`src/rtl/osc_fll_ctrl.sv`:
```
// osc_fll_ctrl: frequency-lock loop that steps a 2-bit ring-oscillator code until the edge count per window hits target
// Ports: clk, rst (async, active-high), en, win_len, target, osc_in (async divided phase)
//        -> ctrl (oscillator code), locked, meas_cnt, meas_valid [, sat_err]
// Optional: define OSC_FLL_SAT_FLAG_EN to add sat_err, flagging a step blocked by code saturation.
module osc_fll_ctrl #(
  parameter int WIN_W      = 12,
  parameter int CNT_W      = 10,
  parameter int DEADBAND   = 1,
  parameter int SETTLE_CYC = 16,
  parameter int LOCK_N     = 3
) (
  input  logic             clk,
  input  logic             rst,
  input  logic             en,
  input  logic [WIN_W-1:0] win_len,
  input  logic [CNT_W-1:0] target,
  input  logic             osc_in,
  output logic [1:0]       ctrl,
  output logic             locked,
  output logic [CNT_W-1:0] meas_cnt,
  output logic             meas_valid
`ifdef OSC_FLL_SAT_FLAG_EN
  ,
  output logic             sat_err
`endif
);
  localparam int SW = $clog2(SETTLE_CYC + 1);
  localparam int LW = $clog2(LOCK_N + 1);
  localparam logic signed [CNT_W:0] DB = (CNT_W + 1)'(DEADBAND);
  typedef enum logic [1:0] {IDLE, SETTLE, MEASURE, UPDATE} state_t;
  state_t state, state_nx;
  logic [2:0] sync;
  logic [SW-1:0] settle_cnt;
  logic [WIN_W-1:0] win_cnt, win_lim;
  logic [CNT_W-1:0] edge_cnt;
  logic [LW-1:0] lock_cnt;
  logic signed [CNT_W:0] diff;
  logic rise, fast, slow, blocked, step;
  logic [1:0] ctrl_nx;
  // sync[1:0] is the two-flop synchronizer, sync[2] the edge-detect history
  assign rise    = sync[1] & ~sync[2];
  assign diff    = $signed({1'b0, edge_cnt}) - $signed({1'b0, target});
  assign fast    = diff > DB;
  assign slow    = diff < -DB;
  assign blocked = (fast && ctrl == 2'd3) || (slow && ctrl == 2'd0);
  assign step    = (fast || slow) && !blocked;
  assign ctrl_nx = fast ? ctrl + 2'd1 : ctrl - 2'd1;
  always_ff @(posedge clk or posedge rst)
    if (rst) state <= IDLE;
    else     state <= state_nx;
  always_comb begin
    state_nx = state;
    if (!en) state_nx = IDLE;
    else
      case (state)
        IDLE:    state_nx = SETTLE;
        SETTLE:  state_nx = (settle_cnt == SW'(SETTLE_CYC - 1)) ? MEASURE : SETTLE;
        MEASURE: state_nx = (win_cnt == win_lim - WIN_W'(1)) ? UPDATE : MEASURE;
        default: state_nx = step ? SETTLE : MEASURE;
      endcase
  end
  always_comb locked = lock_cnt == LW'(LOCK_N);
  // Counters idle at zero outside their own state, so every entry starts clean.
  // edge_cnt is still valid during UPDATE because its clear lands after meas_cnt samples it.
  always_ff @(posedge clk or posedge rst) begin
    if (rst) begin
      sync       <= '0;
      settle_cnt <= '0;
      win_cnt    <= '0;
      win_lim    <= '0;
      edge_cnt   <= '0;
      lock_cnt   <= '0;
      ctrl       <= 2'b01;
      meas_cnt   <= '0;
      meas_valid <= 1'b0;
    end else begin
      sync       <= {sync[1:0], osc_in};
      settle_cnt <= (en && state == SETTLE) ? settle_cnt + SW'(1) : '0;
      win_cnt    <= (en && state == MEASURE) ? win_cnt + WIN_W'(1) : '0;
      edge_cnt   <= (en && state == MEASURE) ? edge_cnt + CNT_W'(rise && !(&edge_cnt)) : '0;
      if (state_nx == MEASURE && state != MEASURE) win_lim <= (win_len == '0) ? WIN_W'(1) : win_len;
      meas_valid <= en && state == UPDATE;
      if (!en) lock_cnt <= '0;
      else if (state == UPDATE) begin
        meas_cnt <= edge_cnt;
        ctrl     <= step ? ctrl_nx : ctrl;
        lock_cnt <= (fast || slow) ? '0 : (locked ? lock_cnt : lock_cnt + LW'(1));
      end
    end
  end
`ifdef OSC_FLL_SAT_FLAG_EN
  always_ff @(posedge clk or posedge rst)
    if (rst)                  sat_err <= 1'b0;
    else if (!en)             sat_err <= 1'b0;
    else if (state == UPDATE) sat_err <= blocked;
`endif
endmodule

```
`config.mk`:
```
export PLATFORM = asap7
export DESIGN_NAME = osc_fll_ctrl
export DESIGN_NICKNAME = d
export VERILOG_FILES = /design/src/rtl/osc_fll_ctrl.sv
export SDC_FILE = /design/constraint.sdc
export NUM_CORES = 1
export LEC_CHECK = 0
export BUFFER_PORTS_ARGS = -buffer_cell BUFx4_ASAP7_75t_R
export CORE_MARGIN = 2.5
export CORE_UTILIZATION = 64
export CORNER = WC
export DETAILED_ROUTE_END_ITERATION = 16
export PLACE_DENSITY_LB_ADDON = 0.05
export SYNTH_ARGS = -nofsm -noshare
export SYNTH_HDL_FRONTEND = slang
export SYNTH_SLANG_ARGS = --single-unit
```
`constraint.sdc`:
```
# times in ps, capacitances in fF
create_clock -name clk -period 1060 [get_ports clk]
set_input_delay 159 -clock clk [delete_from_list [all_inputs] [get_ports clk]]
set_output_delay 159 -clock clk [all_outputs]
set_load 1 [all_outputs]
```
`asap7_excerpts/config.mk`:
```
# From asap7/config.mk (excerpt)
# The design's config.mk overrides what is set with ?=.
export DONT_USE_CELLS          = *x1p*_ASAP7* *xp*_ASAP7*
export DONT_USE_CELLS          += SDF* ICG*
export PLACE_DENSITY ?= 0.60
export MIN_ROUTING_LAYER       ?= M2
export MIN_CLK_ROUTING_LAYER   ?= M4
export MAX_ROUTING_LAYER       ?= M7
```
`asap7_excerpts/tech.lef`:
```
# From asap7/lef/asap7_tech_1x_201209.lef (excerpt)
LAYER M1
  TYPE ROUTING ;
  DIRECTION VERTICAL ;
  PITCH 0.036 ;
  WIDTH 0.018 ;
END M1
LAYER M2
  TYPE ROUTING ;
  DIRECTION HORIZONTAL ;
  WIDTH 0.018 ;
  PITCH 0.045 0.036 ;
END M2
LAYER M3
  TYPE ROUTING ;
  DIRECTION VERTICAL ;
  PITCH 0.036 ;
  WIDTH 0.018 ;
END M3
LAYER M4
  TYPE ROUTING ;
  DIRECTION HORIZONTAL ;
  PITCH 0.048 ;
  WIDTH 0.024 ;
END M4
LAYER M5
  TYPE ROUTING ;
  DIRECTION VERTICAL ;
  PITCH 0.048 ;
  WIDTH 0.024 ;
END M5
LAYER M6
  TYPE ROUTING ;
  DIRECTION HORIZONTAL ;
  PITCH 0.064 ;
  WIDTH 0.032 ;
END M6
LAYER M7
  TYPE ROUTING ;
  DIRECTION VERTICAL ;
  PITCH 0.064 ;
  WIDTH 0.032 ;
  TYPE ROUTING ;
  DIRECTION VERTICAL ;
END M7
# From asap7/lef/asap7sc7p5t_28_R_1x_220121a.lef (excerpt)
SITE asap7sc7p5t
  CLASS CORE ;
  SIZE 0.054 BY 0.270 ;
END asap7sc7p5t
```
`asap7_excerpts/setRC.tcl`:
```
# From asap7/setRC.tcl (excerpt)
# kohm/um and fF/um, for estimates until the routed wires are extracted.
set_layer_rc -layer M2 -resistance 4.62311E-02 -capacitance 1.84542E-01
set_layer_rc -layer M3 -resistance 3.63251E-02 -capacitance 1.53955E-01
set_layer_rc -layer M4 -resistance 2.03083E-02 -capacitance 1.89434E-01
set_layer_rc -layer M5 -resistance 1.93005E-02 -capacitance 1.71593E-01
set_layer_rc -layer M6 -resistance 1.18619E-02 -capacitance 1.76146E-01
set_layer_rc -layer M7 -resistance 1.25311E-02 -capacitance 1.47030E-01
set_wire_rc -signal -resistance 3.23151E-02 -capacitance 1.73323E-01
set_wire_rc -clock -resistance 5.13971E-02 -capacitance 1.44549E-01
```
`asap7_excerpts/cells.lib`:
```
/* Parts of the Liberty data used for synthesis and timing (excerpt, values as in the source).
   Cells: for some kinds of gate, the type with the most total area after synthesis of the first
   run. Some cells of the worst setup path after layout of the first run are included. Delay tables
   are given for some arcs of that path, cut to the rows and columns near its slews and loads. Where
   several tables fit an arc's edges, the slowest sets its delay; tables that set no delay on this
   path are left out. All files have the units and conditions of the first. Everything else is left
   out. */
/* asap7/lib/NLDM/asap7sc7p5t_AO_RVT_SS_nldm_211120.lib.gz */
library (asap7sc7p5t_AO_RVT_SS_nldm_211120) {
  delay_model : table_lookup;
  capacitive_load_unit (1,ff);
  leakage_power_unit : "1pW";
  time_unit : "1ps";
  voltage_unit : "1V";
  input_threshold_pct_fall : 50;
  input_threshold_pct_rise : 50;
  nom_temperature : 100;
  nom_voltage : 0.63;
  output_threshold_pct_fall : 50;
  output_threshold_pct_rise : 50;
  slew_lower_threshold_pct_fall : 10;
  slew_lower_threshold_pct_rise : 10;
  slew_upper_threshold_pct_fall : 90;
  slew_upper_threshold_pct_rise : 90;
  operating_conditions (PVT_0P63V_100C) {
    process : 1;
    temperature : 100;
    voltage : 0.63;
  }
  lu_table_template (delay_template_7x7_x1) {
    variable_1 : input_net_transition;
    variable_2 : total_output_net_capacitance;
  }
  cell (AO221x1_ASAP7_75t_R) {
    area : 0.1458;
    pin (Y) {
      direction : output;
      function : "(A1 * A2) + (B1 * B2) + (C)";
      timing () {
        related_pin : "B2";
        timing_sense : positive_unate;
        timing_type : combinational;
        when : "(A1 * !A2 * B1 * !C)";
        cell_fall (delay_template_7x7_x1) {
          index_1 ("20, 40, 80");
          index_2 ("0.72, 1.44");
          values ( \
            "45.54, 51.0851", \
            "51.1972, 56.6679", \
            "60.9836, 66.6007" \
          );
        }
      }
    }
    pin (A1) {
      direction : input;
      capacitance : 0.437155;
      rise_capacitance : 0.434319;
      fall_capacitance : 0.437155;
    }
    pin (A2) {
      direction : input;
      capacitance : 0.404668;
      rise_capacitance : 0.403759;
      fall_capacitance : 0.404668;
    }
    pin (B1) {
      direction : input;
      capacitance : 0.483656;
      rise_capacitance : 0.483545;
      fall_capacitance : 0.483656;
    }
    pin (B2) {
      direction : input;
      capacitance : 0.451061;
      rise_capacitance : 0.451061;
      fall_capacitance : 0.44697;
    }
    pin (C) {
      direction : input;
      capacitance : 0.447895;
      rise_capacitance : 0.443705;
      fall_capacitance : 0.447895;
    }
  }
}
/* asap7/lib/NLDM/asap7sc7p5t_INVBUF_RVT_SS_nldm_220122.lib.gz */
library (asap7sc7p5t_INVBUF_RVT_SS_nldm_211120) {
  lu_table_template (delay_template_7x7_x1) {
    variable_1 : input_net_transition;
    variable_2 : total_output_net_capacitance;
  }
  cell (INVx1_ASAP7_75t_R) {
    area : 0.04374;
    pin (Y) {
      direction : output;
      function : "!A";
      timing () {
        related_pin : "A";
        timing_sense : negative_unate;
        timing_type : combinational;
        cell_fall (delay_template_7x7_x1) {
          index_1 ("40, 80, 160");
          index_2 ("1.44, 2.88, 5.76, 11.52");
          values ( \
            "23.5335, 31.9242, 45.8725, 73.6283", \
            "32.2549, 44.0278, 61.344, 89.3587", \
            "43.8698, 60.0924, 84.6722, 119.795" \
          );
        }
      }
    }
    pin (A) {
      direction : input;
      capacitance : 0.578766;
      rise_capacitance : 0.578766;
      fall_capacitance : 0.578112;
    }
  }
}
/* asap7/lib/NLDM/asap7sc7p5t_OA_RVT_SS_nldm_211120.lib.gz */
library (asap7sc7p5t_OA_RVT_SS_nldm_211120) {
  lu_table_template (delay_template_7x7_x1) {
    variable_1 : input_net_transition;
    variable_2 : total_output_net_capacitance;
  }
  cell (OA21x2_ASAP7_75t_R) {
    area : 0.10206;
    leakage_power () {
      value : 2495.68;
    }
    pin (Y) {
      direction : output;
      function : "(A1 * B) + (A2 * B)";
      timing () {
        related_pin : "B";
        timing_sense : positive_unate;
        timing_type : combinational;
        when : "(A1 * !A2)";
        cell_rise (delay_template_7x7_x1) {
          index_1 ("40, 80, 160");
          index_2 ("1.44, 2.88");
          values ( \
            "40.1875, 45.9779", \
            "48.4416, 54.4008", \
            "60.4605, 66.692" \
          );
        }
      }
    }
    pin (A1) {
      direction : input;
      capacitance : 0.513005;
      rise_capacitance : 0.508331;
      fall_capacitance : 0.513005;
    }
    pin (A2) {
      direction : input;
      capacitance : 0.542924;
      rise_capacitance : 0.542924;
      fall_capacitance : 0.542145;
    }
    pin (B) {
      direction : input;
      capacitance : 0.531608;
      rise_capacitance : 0.531608;
      fall_capacitance : 0.525547;
    }
  }
}
/* asap7/lib/NLDM/asap7sc7p5t_SEQ_RVT_SS_nldm_220123.lib */
library (asap7sc7p5t_SEQ_RVT_SS_nldm_220123) {
  lu_table_template (delay_template_7x7) {
    variable_1 : input_net_transition;
    variable_2 : total_output_net_capacitance;
  }
  cell (DFFASRHQNx1_ASAP7_75t_R) {
    area : 0.37908;
    leakage_power () {
      value : 4004.39;
    }
    pin (QN) {
      direction : output;
      function : "IQN";
      timing () {
        related_pin : "CLK";
        timing_sense : non_unate;
        timing_type : rising_edge;
        cell_rise (delay_template_7x7) {
          index_1 ("20, 40");
          index_2 ("2.88, 5.76");
          values ( \
            "102.605, 124.919", \
            "109.524, 131.846" \
          );
        }
      }
    }
    pin (CLK) {
      direction : input;
      capacitance : 0.433982;
      rise_capacitance : 0.433982;
      fall_capacitance : 0.433396;
    }
    pin (D) {
      direction : input;
      capacitance : 0.527811;
      rise_capacitance : 0.527811;
      fall_capacitance : 0.521693;
    }
    pin (RESETN) {
      direction : input;
      capacitance : 0.704025;
      rise_capacitance : 0.704025;
      fall_capacitance : 0.701066;
    }
    pin (SETN) {
      direction : input;
      capacitance : 1.02641;
      rise_capacitance : 1.02641;
      fall_capacitance : 1.0259;
    }
    ff (IQN,IQNN) {
      clear : "!SETN";
      clocked_on : "CLK";
      next_state : "!D";
      preset : "!RESETN";
    }
  }
}
/* asap7/lib/NLDM/asap7sc7p5t_SIMPLE_RVT_SS_nldm_211120.lib.gz */
library (asap7sc7p5t_SIMPLE_RVT_SS_nldm_211120) {
  lu_table_template (delay_template_7x7_x1) {
    variable_1 : input_net_transition;
    variable_2 : total_output_net_capacitance;
  }
  cell (MAJx2_ASAP7_75t_R) {
    area : 0.13122;
    pin (Y) {
      direction : output;
      function : "(A * B) + (A * C) + (B * C)";
      timing () {
        related_pin : "C";
        timing_sense : positive_unate;
        timing_type : combinational;
        when : "(A * !B)";
        cell_rise (delay_template_7x7_x1) {
          index_1 ("20, 40, 80, 160");
          index_2 ("1.44, 2.88, 5.76");
          values ( \
            "37.3928, 43.2649, 53.4459", \
            "42.7124, 48.5517, 58.7068", \
            "51.3244, 57.3344, 67.657", \
            "63.8045, 70.136, 80.7248" \
          );
        }
      }
    }
    pin (A) {
      direction : input;
      capacitance : 0.55588;
      rise_capacitance : 0.555594;
      fall_capacitance : 0.55588;
    }
    pin (B) {
      direction : input;
      capacitance : 1.04623;
      rise_capacitance : 1.03783;
      fall_capacitance : 1.04623;
    }
    pin (C) {
      direction : input;
      capacitance : 0.882621;
      rise_capacitance : 0.882621;
      fall_capacitance : 0.880914;
    }
  }
  cell (NAND2x1_ASAP7_75t_R) {
    area : 0.08748;
    leakage_power () {
      value : 1019.9;
    }
    pin (Y) {
      direction : output;
      function : "(!A) + (!B)";
    }
    pin (A) {
      direction : input;
      capacitance : 0.924899;
      rise_capacitance : 0.924899;
      fall_capacitance : 0.89242;
    }
    pin (B) {
      direction : input;
      capacitance : 0.924444;
      rise_capacitance : 0.924352;
      fall_capacitance : 0.924444;
    }
  }
  cell (NOR3x1_ASAP7_75t_R) {
    area : 0.16038;
    pin (Y) {
      direction : output;
      function : "(!A * !B * !C)";
      timing () {
        related_pin : "B";
        timing_sense : negative_unate;
        timing_type : combinational;
        cell_rise (delay_template_7x7_x1) {
          index_1 ("10, 20, 40");
          index_2 ("0.72, 1.44, 2.88");
          values ( \
            "18.1799, 22.8819, 32.1787", \
            "20.7815, 25.4844, 34.836", \
            "24.4651, 29.9431, 39.6699" \
          );
        }
      }
    }
    pin (A) {
      direction : input;
      capacitance : 1.23665;
      rise_capacitance : 1.23665;
      fall_capacitance : 1.23195;
    }
    pin (B) {
      direction : input;
      capacitance : 1.19875;
      rise_capacitance : 1.16281;
      fall_capacitance : 1.19875;
    }
    pin (C) {
      direction : input;
      capacitance : 1.15363;
      rise_capacitance : 1.11065;
      fall_capacitance : 1.15363;
    }
  }
  cell (XNOR2x2_ASAP7_75t_R) {
    area : 0.16038;
    leakage_power () {
      value : 3279.96;
    }
    pin (Y) {
      direction : output;
      function : "(A * B) + (!A * !B)";
      timing () {
        related_pin : "B";
        timing_sense : negative_unate;
        timing_type : combinational;
        when : "!A";
        cell_fall (delay_template_7x7_x1) {
          index_1 ("20, 40");
          index_2 ("1.44, 2.88, 5.76");
          values ( \
            "55.9515, 61.5495, 70.5937", \
            "61.3654, 66.9726, 76.0082" \
          );
        }
      }
    }
    pin (A) {
      direction : input;
      capacitance : 0.902191;
      rise_capacitance : 0.901377;
      fall_capacitance : 0.902191;
    }
    pin (B) {
      direction : input;
      capacitance : 0.858791;
      rise_capacitance : 0.858791;
      fall_capacitance : 0.773648;
    }
  }
}
```
## Word-level counts from Yosys, hierarchy flattened

Index checks and enable logic that the tools add are counted.

| word-level totals | value |
|---|---|
| register bits | 59 |
| input port bits | 26 |
| word-level logic and storage cells | 66 |

| operators by class | value |
|---|---|
| add/sub/neg operators | 8 |
| order comparisons | 2 |
| equality and inequality tests | 11 |
| mux-type cells | 14 |
| bitwise gates (word level) | 2 |
| reductions and logical operators | 19 |

Operators with widths:

| kind | count |
|---|---|
| 2-to-1 mux 12 bit | 2 |
| 2-to-1 mux 2 bit | 8 |
| adder 12 x 1 -> 12 bit (second input constant) | 1 |
| equality test 12 bit | 1 |
| logical NOT 12 bit | 1 |
| subtractor 12 x 1 -> 12 bit (second input constant) | 1 |
| > comparator 11 x 2 -> 1 bit (second input constant) | 1 |
| < comparator 11 x 1 -> 1 bit (second input constant) | 1 |
| subtractor 10 x 10 -> 11 bit | 1 |
| adder 10 x 1 -> 10 bit | 1 |
| equality test 2 bit (second input constant) | 5 |
| 2-to-1 mux 10 bit | 1 |
| AND reduction 10 bit | 1 |
| logical AND 1 bit | 8 |
| case mux 2 bit (3 select lines) | 1 |
| adder 5 x 1 -> 5 bit (second input constant) | 1 |
| equality test 5 x 4 -> 1 bit (second input constant) | 1 |
| 2-to-1 mux 5 bit | 1 |
| adder 2 x 1 -> 2 bit (second input constant) | 2 |
| logical NOT 2 bit | 2 |
| AND reduction 2 bit | 2 |
| != test 3 x 2 -> 1 bit (second input constant) | 1 |
| AND reduction 3 bit | 1 |
| equality test 2 x 1 -> 1 bit (second input constant) | 1 |
| 8 further kinds | 10 |

## Depth between registers and ports, before layout

Gate-level depths: netlist of the first run.

| logic depth | value |
|---|---|
| depth after elaboration | 11 |
| depth in mapped cells | 13 |

## Worst setup path before layout of the first run

No wires, ideal clock.

| timing | value |
|---|---|
| kind | input-to-reg |
| start point | in target[0] |
| end point | reg win_lim[1] |
| setup time | 34.0 ps |
| data arrival time | 693.7 ps |
| required time | 1026.0 ps |
| path slack | 332.3 ps |
| cell stages on the path | 13 |
| cell sequence | NAND2x1 > FAx1 > MAJx2 > MAJx2 > XNOR2x2 > NOR3x1 > NAND2x1 > OR5x1 > AO221x1 > BUFx6f > BUFx12f > NAND2x1 > OA21x2 |

| on the way | value |
|---|---|
| cells in the longest elaborated chain, start to end | 11 |

RTL lines:

| element | RTL line | RTL |
|---|---|---|
| from (decl) | 16 | `input logic [CNT_W-1:0] target,` |
| subtractor 10 x 10 -> 11 bit * | 42 | `assign diff = $signed({1'b0, edge_cnt}) - $signed({1'b0, target});` |
| > comparator 11 x 2 -> 1 bit / < comparator 11 x 1 -> 1 bit (equally long branches) | 43, 44 |  |
| logical AND 1 bit | 45 | `assign blocked = (fast && ctrl == 2'd3) \|\| (slow && ctrl == 2'd0);` |
| logical OR 1 bit | 45 |  |
| logical NOT 1 bit | 46 | `assign step = (fast \|\| slow) && !blocked;` |
| logical AND 1 bit * | 46 |  |
| 2-to-1 mux 2 bit * | 59 | `default: state_nx = step ? SETTLE : MEASURE;` |
| case mux 2 bit (3 select lines) * | 55 | `case (state)` |
| 2-to-1 mux 2 bit * | 53 | `if (!en) state_nx = IDLE;` |
| equality test 2 bit * | 81 | `if (state_nx == MEASURE && state != MEASURE) win_lim <= (win_len == '0) ? WIN_W'(1) : win_len;` |
| logical AND 1 bit * | 81 |  |
| to (signal assigned) | 81 |  |
| to (decl) | 34 | `logic [WIN_W-1:0] win_cnt, win_lim;` |

Mark *: on every way between the ends. The rest lies on a longest branch, timed or not.
A chain may end at the register's enable or synchronous reset.

## Worst setup path after layout of the first run

| timing | value |
|---|---|
| start point | reg edge_cnt[1] |
| end point | reg win_lim[8] |

| on the way | value |
|---|---|
| cells in the longest elaborated chain, start to end | 11 |

RTL lines:

| element | RTL line | RTL |
|---|---|---|
| from (decl) | 35 | `logic [CNT_W-1:0] edge_cnt;` |
| from (signal assigned) | 80 | `edge_cnt <= (en && state == MEASURE) ? edge_cnt + CNT_W'(rise && !(&edge_cnt)) : '0;` |
| subtractor 10 x 10 -> 11 bit * | 42 |  |
| > comparator 11 x 2 -> 1 bit / < comparator 11 x 1 -> 1 bit (equally long branches) | 43, 44 |  |
| logical AND 1 bit | 45 |  |
| logical OR 1 bit | 45 |  |
| logical NOT 1 bit | 46 |  |
| logical AND 1 bit * | 46 |  |
| 2-to-1 mux 2 bit * | 59 |  |
| case mux 2 bit (3 select lines) * | 55 |  |
| 2-to-1 mux 2 bit * | 53 |  |
| equality test 2 bit * | 81 |  |
| logical AND 1 bit * | 81 |  |

Marks and branches as above.

## Cells and area after synthesis of the first run, for the excerpt's cell types

Instances and area:

| cell type | count | total area (um^2) |
|---|---|---|
| DFFASRHQNx1 | 59 | 22.366 |
| NAND2x1 | 41 | 3.587 |
| OA21x2 | 34 | 3.470 |
| XNOR2x2 | 18 | 2.887 |
| INVx1 | 36 | 1.575 |
| MAJx2 | 4 | 0.525 |
| NOR3x1 | 2 | 0.321 |
| AO221x1 | 1 | 0.146 |
| types not in the excerpt (29) | 182 | 19.377 |
| total | 377 | 54.252 |

## Worst setup path after layout of the first run, arc by arc

Extracted parasitics: loads include the wires, and delays are computed at the effective capacitance, not at the whole load.

| start of the path | value |
|---|---|
| kind | reg-to-reg |
| launch clock arrival | 88.3 ps |

Arcs:

| cell type | arc | edges | wire delay to the input (ps) | input transition (ps) | fanout | load (fF) | arc delay (ps) |
|---|---|---|---|---|---|---|---|
| DFFASRHQNx1 | CLK to QN | rise to rise | 0.0 | 39.7 | 6 | 4.70 | 123.3 |
| INVx1 | A to Y | rise to fall | 0.5 | 90.2 | 3 | 3.93 | 52.4 |
| FAx1 | B to CON | fall to rise | 0.6 | 61.3 | 4 | 3.93 | 89.4 |
| MAJx2 | C to Y | rise to rise | 0.3 | 143.7 | 1 | 1.01 | 59.4 |
| MAJx2 | C to Y | rise to rise | 0.1 | 21.3 | 1 | 0.96 | 35.7 |
| XNOR2x2 | B to Y | rise to fall | 0.1 | 21.9 | 2 | 1.92 | 58.3 |
| NOR3x1 | B to Y | fall to rise | 0.1 | 21.4 | 1 | 1.18 | 24.1 |
| NAND2x1 | B to Y | rise to fall | 0.1 | 29.8 | 1 | 0.58 | 14.8 |
| OR5x1 | E to Y | fall to fall | 0.0 | 15.1 | 5 | 3.72 | 96.1 |
| AO221x1 | B2 to Y | fall to fall | 0.4 | 59.0 | 1 | 0.72 | 55.8 |
| BUFx2 | A to Y | fall to fall | 0.1 | 19.5 | 24 | 20.72 | 78.7 |
| NAND2x1 | B to Y | fall to rise | 5.8 | 120.8 | 1 | 0.90 | 38.7 |
| OA21x2 | B to Y | rise to rise | 0.1 | 44.0 | 1 | 0.59 | 37.6 |

| end of the path | value |
|---|---|
| data arrival time | 860.8 ps |
| required time | 1121.8 ps |
| path slack | 260.9 ps |

==> results.toml, run 1 <==
[die]
start_util_pct = 66.72
die_area_um2 = 201.8
ios = 40
rows = 33
core-area_um2 = 81.31
die_height_um = 14.21
die_w_um = 14.21

[global_routing]
grt_start_max_net_pins = 40
grt_pass1_wl_um = 1573
grt_pass1_vias = 3325
grt_use_total_pct = 6.016
grt-ovfl-total = 0

[sta]
tns_ps = 0
finalMaxSlewViolations = 0
layout_worst_path_cycle_share_pct = 75.38
hold_viol = 0
report.final.setup_viol = 0
fmax_mhz = 1251
tightestPinTransition_ps = 241.5
rsz0062_at_grt = "false"
slew-limit-headroom_pct = 24.52
finClkSkew_ps = 8.804
fin_crit_ps = 799.1

[route]
drt_iter0_drc = 92
ant_nets = 0
drt_wl_total_um = 975
routed_via_density = 6.762
vias = 3658
post-route-drc-count = 0
firstDrtPassIters = 3
wl_per_cell_um = 1.802

[critical_path]
r2r_setup_slack_ps = 261
ff2ff_path_depth = 12
worstReg2RegEnd = "win_lim[8]"
worst-path-stages = 12
critPathMaxStageDelay_ps = 123
cp-start-kind = "flip-flop"
crit_type = "flip-flop to flip-flop"
cp_slowest_cell = "DFFASRHQNx1"
r2r-start = "edge_cnt[1]"
crit_chain = "INVx1 > FAx1 > MAJx2 > MAJx2 > XNOR2x2 > NOR3x1 > NAND2x1 > OR5x1 > AO221x1 > BUFx2 > NAND2x1 > OA21x2"
critPathArrivalTime_ps = 861
required_ps = 1122
worstSetupEndpointType = "flip-flop"
cp.buffers_inverters = 2
critical-path-top-delay-family = "adder cells"
cp_max_fo = 24

[logic_synthesis]
netlist_instances = 377
ys.flop_type = "DFFASRHQNx1"
syn_area_um2 = 54.25
yosys.area_share.simple_pct = 24.27
synth_seq_area_share_pct = 41.23
yosys_warnings = 1
synth_comb_area_leader = "simple AND/OR/NAND/NOR gates"
ys_ff_latch = 59
async_flop_share_pct = 100.0
synthXorXnorAreaFrac_pct = 10.99
synth-compound-area-share_pct = 16.31
synth_cell_types = 37
synth_area_per_cell_um2 = 0.1439
synth_fa_ha_area_share_pct = 1.344

[power]
power.switching_mw = 0.02462
pwr-share-comb_pct = 15.8
switching_share_pct = 30.08
ir_drop_v = 0.0006597
power.total_mw = 0.08184
internal_power_mw = 0.05652
p_leak_nw = 705.5
power_density_nw_per_um2 = 1305
pwr-share-seq_pct = 42.9
clkPwrFrac_pct = 41.2

[place]
dp_hpwl_um = 752.1
place_congestion = 0.5384
place_area_um2 = 61.31
io_buffers = 39

[clocking]
cts_setup_buffers = 0
htreeDepth = 3
cts_root_buf = "BUFx2"
cts_buffers = 9
cts.path.max_buffers = 2
cts_sinks = 59
cts_tree = "done"
cts.hold.buffers_added = 0
insertion_delay_ps = 92
cts-resized-gates = 0
path_clk_slew_ps = 45

[cells_and_area]
final_cell_mix = "DFFASRHQNx1, TIEHIx1, NAND2x1, BUFx4, INVx1"
layout.nets = 499
fill_cells = 398
final_area_um2 = 62.69
drive_gt1_share_pct = 35.37
antennaDiodeCount = 0
area_delta_synth_final_pct = 15.56

[min_path]
holdCritStartpoint = "sync[0]"
min_to = "sync[1]"
worstHoldPathType = "flip-flop to flip-flop"
min_path_cells = 1

[run_status]
status = "completed"

[flow_run]
maxCapViolations = 0
[sequential cells by signal, indices dropped and copies added (netlist names)]
signal      cells
meas_cnt       10
sync            3
edge_cnt       10
ctrl            2
meas_valid      1
settle_cnt      5
win_lim        12
state           2
win_cnt        12
lock_cnt        2
[stage by stage]
| stage | cells | worst slack (ps) | util (%) | hold WS [ps] |
|---|---|---|---|---|
| floorplan | 435 | 332.3 | - | 67.23 |
| finish | 541 | 260.9 | 77.10 | 62.12 |
| global route | 541 | 230.0 | 77.10 | 59.50 |
| CTS | 541 | 261.8 | 77.10 | 62.09 |
| global placement | 527 | 244.5 | 75.40 | 68.13 |
| detailed placement | 527 | 228.3 | 75.40 | 69.26 |
[how the worst max path moves through the flow]
| stage | start | end | slack (ps) |
|---|---|---|---|
| floorplan | target[0] | win_lim[1] | 332 |
| global placement | target[0] | win_lim[11] | 245 |
| detailed placement | target[0] | win_lim[8] | 228 |
| CTS | edge_cnt[1] | win_lim[8] | 262 |
| global route | edge_cnt[1] | win_lim[8] | 230 |
| finish | edge_cnt[1] | win_lim[8] | 261 |
[cell type report]
class / instances / area, um^2 / share of cell area [%]
Multi-Input combinational cell: 266 / 28.71 / 45.79
Sequential cell: 59 / 22.37 / 35.67
Timing Repair Buffer: 41 / 4.126 / 6.581
Tie cell: 59 / 2.581 / 4.116
Tap cell: 66 / 1.925 / 3.070
Inverter: 36 / 1.604 / 2.558
Clock buffer: 13 / 1.312 / 2.093
Clock inverter: 1 / 0.07290 / 0.1163
[routing by layer]
| metal | global-route usage [%] | part of all wire, % | up-vias | wire length, um |
|---|---|---|---|---|
| M1 | - | - | 1399 | - |
| M2 | 12.93 | 35 | 2040 | 345 |
| M3 | 12.20 | 50 | 184 | 492 |
| M4 | 2.187 | 9.4 | 35 | 92 |
| M5 | 1.945 | 4.5 | 0 | 44 |
| M6 | 0 | 0 | 0 | 0 |
| M7 | 0 | 0 | - | 0 |
[logic make-up (layout without fill, tap and decap cells)]
group	after synthesis	in the layout
xor+xnor	37	37
fa+ha+maj	5	5
flops	59	59
compound gates	79	79
other cells	1	59
buf+inv	51	91
simple gates	145	145
[power by group through the flow]
stage,Sequential (mW),Clock (mW),Combinational (mW)
final,0.0351,0.0338,0.0130
after global routing,0.0352,0.0361,0.0137
after CTS,0.0351,0.0339,0.0129
after detailed placement,0.0362,0,0.0129
after global placement,0.0362,0,0.0127
after floorplan,0.0361,0,0.00906
[cell usage after synthesis, types with 5 or more instances]
library cell / number / share of area (%)
BUFx2: 7 / 0.94
INVx1: 36 / 2.9
DFFASRHQNx1: 59 / 41
NOR2x1: 7 / 1.1
AND2x2: 19 / 3.1
XNOR2x2: 18 / 5.3
OA211x2: 7 / 1.5
OA21x2: 34 / 6.4
AO21x1: 11 / 1.8
NAND2x1: 41 / 6.6
OR4x1: 5 / 0.94
OAI21x1: 10 / 2.1
OR2x2: 12 / 1.9
XOR2x2: 17 / 5.0
OR3x1: 23 / 3.7
AND3x1: 27 / 4.4
Power figures use the tool's default switching activity.
==> run 2: changes to the inputs <==
--- a/config.mk
+++ b/config.mk
@@ -5,9 +5,10 @@
 export SDC_FILE = /design/constraint.sdc
 export NUM_CORES = 1
 export LEC_CHECK = 0
+export ABC_AREA = 1
 export BUFFER_PORTS_ARGS = -buffer_cell BUFx4_ASAP7_75t_R
 export CORE_MARGIN = 2.5
-export CORE_UTILIZATION = 64
+export CORE_UTILIZATION = 55
 export CORNER = WC
 export DETAILED_ROUTE_END_ITERATION = 16
 export PLACE_DENSITY_LB_ADDON = 0.05
==> constraint.sdc (replaced) <==
# times in ps, capacitances in fF
create_clock -name clk -period 700 [get_ports clk]
set_input_delay 105 -clock clk [delete_from_list [all_inputs] [get_ports clk]]
set_output_delay 105 -clock clk [all_outputs]
set_load 1 [all_outputs]
==> run 2 against run 1 <==
First-iteration DRC count is 9.8% lower. Combinational power grew 48%. Clock-buffer cell count is 3 lower. Non-clock buffer count rose by 13. Critical path type unchanged. Area after synthesis rose by 15%. Largest power group is now clock. Largest cell class unchanged. Via count is 11% higher. Setup slack got worse by 220 ps. Cell count grew 23%.
==> results.toml, run 2 <==
[critical_path]
cp_max_fo = 13
critPathArrivalTime_ps = 726
ff2ff_path_depth = 13
cp-start-kind = "flip-flop"
crit_top_cell = "AOI21x1"
r2r_setup_slack_ps = 44
required_ps = 770
cp_slowest_cell = "DFFASRHQNx1"
critical-path-top-delay-family = "compound AO/OA/AOI/OAI gates"
cp.buffers_inverters = 2
worstSetupEndpointType = "flip-flop"
crit_type = "flip-flop to flip-flop"
critPathMaxStageDelay_ps = 148
worstReg2RegEnd = "win_lim[2]"
r2r-start = "edge_cnt[3]"
crit_chain = "XOR2x2 > AND2x2 > AOI21x1 > OAI21x1 > XOR2x2 > INVx2 > NOR3x1 > AOI21x1 > AOI21x1 > AOI21x1 > BUFx6f > NAND3x1 > NAND2x2"

[logic_synthesis]
synth_area_leaders = "DFFASRHQNx1, NOR2x1, XOR2x2"
async_flop_share_pct = 100.0
yosysTopAreaCellShare_pct = 35.83
yosys.area.top_type = "DFFASRHQNx1"
synth_common_cells = "INVx1, DFFASRHQNx1, NOR2x1"
yosys_warnings = 1
syn_area_um2 = 62.42
ys_ff_latch = 59
netlist_instances = 475
ys.flop_type = "DFFASRHQNx1"
synth_area_per_cell_um2 = 0.1314
synth_seq_area_share_pct = 35.83
synth_cell_types = 38
synth.most_common_cell = "INVx1"

[global_routing]
grt_start_max_net_pins = 47
grt_pass1_vias = 3799
grt-ovfl-total = 0
grt_use_total_pct = 5.519
grt_pass1_wl_um = 1777

[sta]
tightestPinTransition_ps = 231.8
fmax_mhz = 1524
layout_worst_path_cycle_share_pct = 93.72
hold_viol = 0
finalMaxSlewViolations = 0
fin_crit_ps = 656.0
timing.hold.ws_ps = 35.58
slew-limit-headroom_pct = 27.56
rsz0062_at_grt = "false"
tns_ps = 0
report.final.setup_viol = 0
finClkSkew_ps = 9.687

[flow_run]
maxCapViolations = 0

[clocking]
cts-resized-gates = 0
cts_root_buf = "BUFx2"
cts.path.max_buffers = 2
cts_tree = "done"
cts_buffers = 9
path_clk_slew_ps = 54
htreeDepth = 3
cts_sinks = 59
insertion_delay_ps = 99

[die]
start_util_pct = 57.48
ios = 40
die_w_um = 15.65
core-area_um2 = 108.6
rows = 38
die_area_um2 = 245.0
die_height_um = 15.65

[route]
drt_wl_total_um = 1067
post-route-drc-count = 0
vias = 4063
wl_per_cell_um = 1.600
firstDrtPassIters = 2
routed_via_density = 6.091
ant_nets = 0
drt_iter0_drc = 83

[run_status]
status = "completed"

[cells_and_area]
area_delta_synth_final_pct = 15.63
layout.nets = 613
final_cell_mix = "INVx1, DFFASRHQNx1, TIEHIx1, NOR2x1, NAND2x1"
top_regs = "win_cnt x12, win_lim x12"
antennaDiodeCount = 0
drive_gt1_share_pct = 26.73
final_area_um2 = 72.17
layout_commonest_cell = "INVx1"

[place]
io_buffers = 39
dp_hpwl_um = 872.6
place_area_um2 = 70.65
place_congestion = 0.5441

[power]
power.switching_mw = 0.04439
pwr-share-seq_pct = 39.9
power_density_nw_per_um2 = 1640
clkPwrFrac_pct = 43.8
internal_power_mw = 0.07321
ir_drop_v = 0.0007523
p_leak_nw = 791.7
pwr-share-comb_pct = 16.3
switching_share_pct = 37.49

[min_path]
holdCritStartpoint = "osc_in"
min_path_cells = 2
min_to = "sync[0]"
worstHoldPathType = "input port to flip-flop"
run 2: cell count changes in the layout (fill, tap and decap cells not counted), moves of 16 or more:
cell and change:
NOR2x1 +49, INVx1 +48, OAI21x1 +22, OR3x1 -19
NAND3x1 +17, AOI21x1 +16
run 2: cells by family (layout without fill, tap and decap cells):
logic type / count (synthesis) / after routing / share of synthesized area, %
simple gates: 182 / 182 / 29.13
buf+inv: 101 / 159 / 9.063
compound gates: 96 / 96 / 16.70
flops: 59 / 59 / 35.83
xor+xnor: 32 / 32 / 8.246
fa+ha+maj: 4 / 4 / 0.9577
other cells: 1 / 59 / 0.07008
run 2: worst reg2reg max path, stage by stage, from the launching register on:
cell	delay (ps)
DFFASRHQNx1	148
XOR2x2	81
AND2x2	43
AOI21x1	40
OAI21x1	26
XOR2x2	51
INVx2	23
NOR3x1	29
AOI21x1	39
AOI21x1	28
AOI21x1	24
BUFx6f	44
NAND3x1	32
NAND2x2	21
run 2: routing by layer:
layer	global-route usage, %	up-vias	wire length (um)
M3	10.88	162	517
M7	0	-	0
M5	1.951	0	37
M2	12.09	2222	418
M6	0	0	0
M4	1.950	32	94
M1	-	1647	-
run 2: what timing repair did:
action	in CTS	in global routing
hold buffers	0	1
setup buffers	0	0
endpoints found under the hold margin	0	1
run 2: worst max-delay path by stage:
stage / from / end / slack, ps / depth (start not counted)
4_1_cts: edge_cnt[3] / win_lim[0] / 41 / 13
3_3_place_gp: target[1] / win_lim[0] / 24 / 17
6_report: edge_cnt[3] / win_lim[2] / 44 / 13
5_1_grt: edge_cnt[0] / win_lim[6] / 10 / 16
3_5_place_dp: target[1] / win_lim[0] / 20 / 17
2_1_floorplan: edge_cnt[0] / win_lim[4] / -10 / 16
run 2: power by group through the flow:
stage | Sequential, mW | Combinational [mW] | Clock (mW)
4_1_cts | 0.0473 | 0.0192 | 0.0525
6_report | 0.0473 | 0.0192 | 0.0519
3_5_place_dp | 0.0489 | 0.0192 | 0
2_1_floorplan | 0.0489 | 0.0134 | 0
3_3_place_gp | 0.0489 | 0.0191 | 0
5_1_grt | 0.0474 | 0.0204 | 0.0559
run 2: final cells by class:
type                            count  area (um^2)
Clock buffer                       10       0.8602
Clock inverter                      6       0.5832
Timing Repair Buffer               54        5.220
Inverter                           89        3.995
Tap cell                           76        2.216
Multi-Input combinational cell    314        34.35
Sequential cell                    59        22.37
Fill cell                         634        36.42
Tie cell                           59        2.581
run 2: through the flow:
step	instances	util, %	total power, mW	setup slack [ps]
floorplan	533	-	0.06230	-10.23
global placement	650	65.06	0.06798	24.42
detailed placement	650	65.06	0.06813	19.69
CTS	666	66.39	0.1191	41.08
global route	667	66.46	0.1236	10.16
finish	667	66.46	0.1184	43.95
==> run 3: changes to the inputs <==
--- a/config.mk
+++ b/config.mk
@@ -11,7 +11,7 @@
 export CORE_UTILIZATION = 55
 export CORNER = WC
 export DETAILED_ROUTE_END_ITERATION = 16
-export PLACE_DENSITY_LB_ADDON = 0.05
+export PLACE_DENSITY = 0.88
 export SYNTH_ARGS = -nofsm -noshare
 export SYNTH_HDL_FRONTEND = slang
 export SYNTH_SLANG_ARGS = --single-unit
==> run 3 against run 2 <==
Register-to-register slack lost 8 ps. Clock skew shrank 2.3 ps. Combinational power is essentially flat. Setup slack lost 7.7 ps. Power grew 6.4%. Cell count shrank 0.30%. Maximum frequency shrank 1.2%. Clock-buffer cell count grew 5. First-iteration DRC count grew 18%. Die area is the same. Clock power grew 14%. Critical path type unchanged. Highest routed layer unchanged.
==> results.toml, run 3 (same netlist as run 2, synthesis figures left out) <==
[cells_and_area]
final_cell_mix = "INVx1, DFFASRHQNx1, TIEHIx1, NOR2x1, NAND2x1"
seq_area_um2 = 22.37
layout.nets = 612
layout_commonest_cell = "INVx1"
antennaDiodeCount = 0
area_delta_synth_final_pct = 15.93
drive_gt1_share_pct = 26.49
multi_input_area_um2 = 34.35
top_regs = "win_cnt x12, win_lim x12"
fill_cells = 553

[die]
ios = 40
die_w_um = 15.65
die_height_um = 15.65
die_area_um2 = 245.0
start_util_pct = 57.48
core-area_um2 = 108.6
rows = 38

[min_path]
min_path_cells = 1
worstHoldPathType = "input port to flip-flop"
min_to = "sync[0]"
holdCritStartpoint = "osc_in"

[route]
drt_wl_total_um = 1082
ant_nets = 0
firstDrtPassIters = 4
routed_via_density = 6.171
drt_iter0_drc = 98
post-route-drc-count = 0
wl_per_cell_um = 1.627
vias = 4104

[power]
p_leak_nw = 796.5
ir_drop_v = 0.0009182
power_density_nw_per_um2 = 1741

[sta]
tns_ps = 0
hold_viol = 0
slew-limit-headroom_pct = 43.34
finClkSkew_ps = 7.422
finalMaxSlewViolations = 0
tightestPinTransition_ps = 181.3
layout_worst_path_cycle_share_pct = 94.82
timing.hold.ws_ps = 18.49
rsz0062_at_grt = "false"
fin_crit_ps = 663.7
report.final.setup_viol = 0
fmax_mhz = 1507

[critical_path]
crit_type = "flip-flop to flip-flop"
ff2ff_path_depth = 15
r2r_setup_slack_ps = 36
cp_max_fo = 12
required_ps = 764
worstReg2RegEnd = "win_lim[4]"
r2r-start = "edge_cnt[2]"
worstSetupEndpointType = "flip-flop"
cp-start-kind = "flip-flop"
critPathArrivalTime_ps = 728

[clocking]
cts.hold.buffers_added = 0
cts.path.max_buffers = 2
cts-resized-gates = 0
insertion_delay_ps = 93
path_clk_slew_ps = 43
cts_tree = "done"
cts_setup_buffers = 0
cts_sinks = 59
cts_buffers = 9
htreeDepth = 3
cts_root_buf = "BUFx2"

[global_routing]
grt_pass1_wl_um = 1796
grt_use_total_pct = 5.588
grt_pass1_vias = 3935
grt-ovfl-total = 0
grt_start_max_net_pins = 39

[place]
io_buffers = 39
place_congestion = 0.5274
dp_hpwl_um = 883.3

[run_status]
status = "completed"

[flow_run]
maxCapViolations = 0
[run 3: worst max path at each step]
stage	endpoint	depth (start not counted)	startpoint
after floorplan	win_lim[4]	16	edge_cnt[0]
after global placement	win_lim[0]	17	target[1]
after detailed placement	win_lim[4]	17	target[1]
after CTS	win_lim[0]	15	edge_cnt[2]
after global routing	win_lim[4]	15	edge_cnt[2]
final	win_lim[4]	15	edge_cnt[2]
[run 3: final cells by class]
type / count / area share (%)
clock buffer: 15 / 2.398
inverter: 89 / 5.521
multi-input combinational: 314 / 47.47
sequential: 59 / 30.91
tap: 76 / 3.063
tie: 59 / 3.566
timing repair buffer: 53 / 7.072
[run 3: critical path, stage by stage (launching register included)]
cell	delay, ps
DFFASRHQNx1	142
NAND2x1	54
NAND2x1	23
OAI21x1	43
AOI21x1	45
XNOR2x1	50
NAND2x1	30
NOR2x1	29
NAND2x1	25
NOR2x1	19
AOI21x1	27
AOI21x1	20
OAI21x1	21
BUFx5	50
OAI21x1	27
NAND2x2	24
[run 3: per-layer routing]
layer  global-route usage [%]  routed length (um)  vias to the layer above
M3                      12.09                 575                      208
M1                          -                   -                     1644
M6                          0                   0                        0
M2                      11.03                 372                     2215
M7                          0                   0                        -
M5                      2.276                  47                        0
M4                      1.614                  88                       37
[run 3: where the power goes]
part | leakage, nW | internal (mW) | total [mW] | switching (mW)
registers | 118 | 0.0468 | 0.0474 | 0.000448
logic | 650 | 0.00732 | 0.0191 | 0.0112
clock network | 29.2 | 0.0334 | 0.0594 | 0.0260
total | 797 | 0.0875 | 0.126 | 0.0376
[run 3: metrics by stage]
| stage | worst slack [ps] | power [mW] | instances | area, um^2 | utilization, % |
|---|---|---|---|---|---|
| global route | 14.79 | 0.1304 | 665 | 72.36 | 66.64 |
| CTS | 36.00 | 0.1265 | 665 | 72.36 | 66.64 |
| floorplan | -10.23 | 0.06230 | 533 | 64.94 | - |
| global placement | 28.87 | 0.06770 | 650 | 70.63 | 65.04 |
| finish | 36.28 | 0.1259 | 665 | 72.36 | 66.64 |
| detailed placement | 19.37 | 0.06800 | 650 | 70.63 | 65.04 |
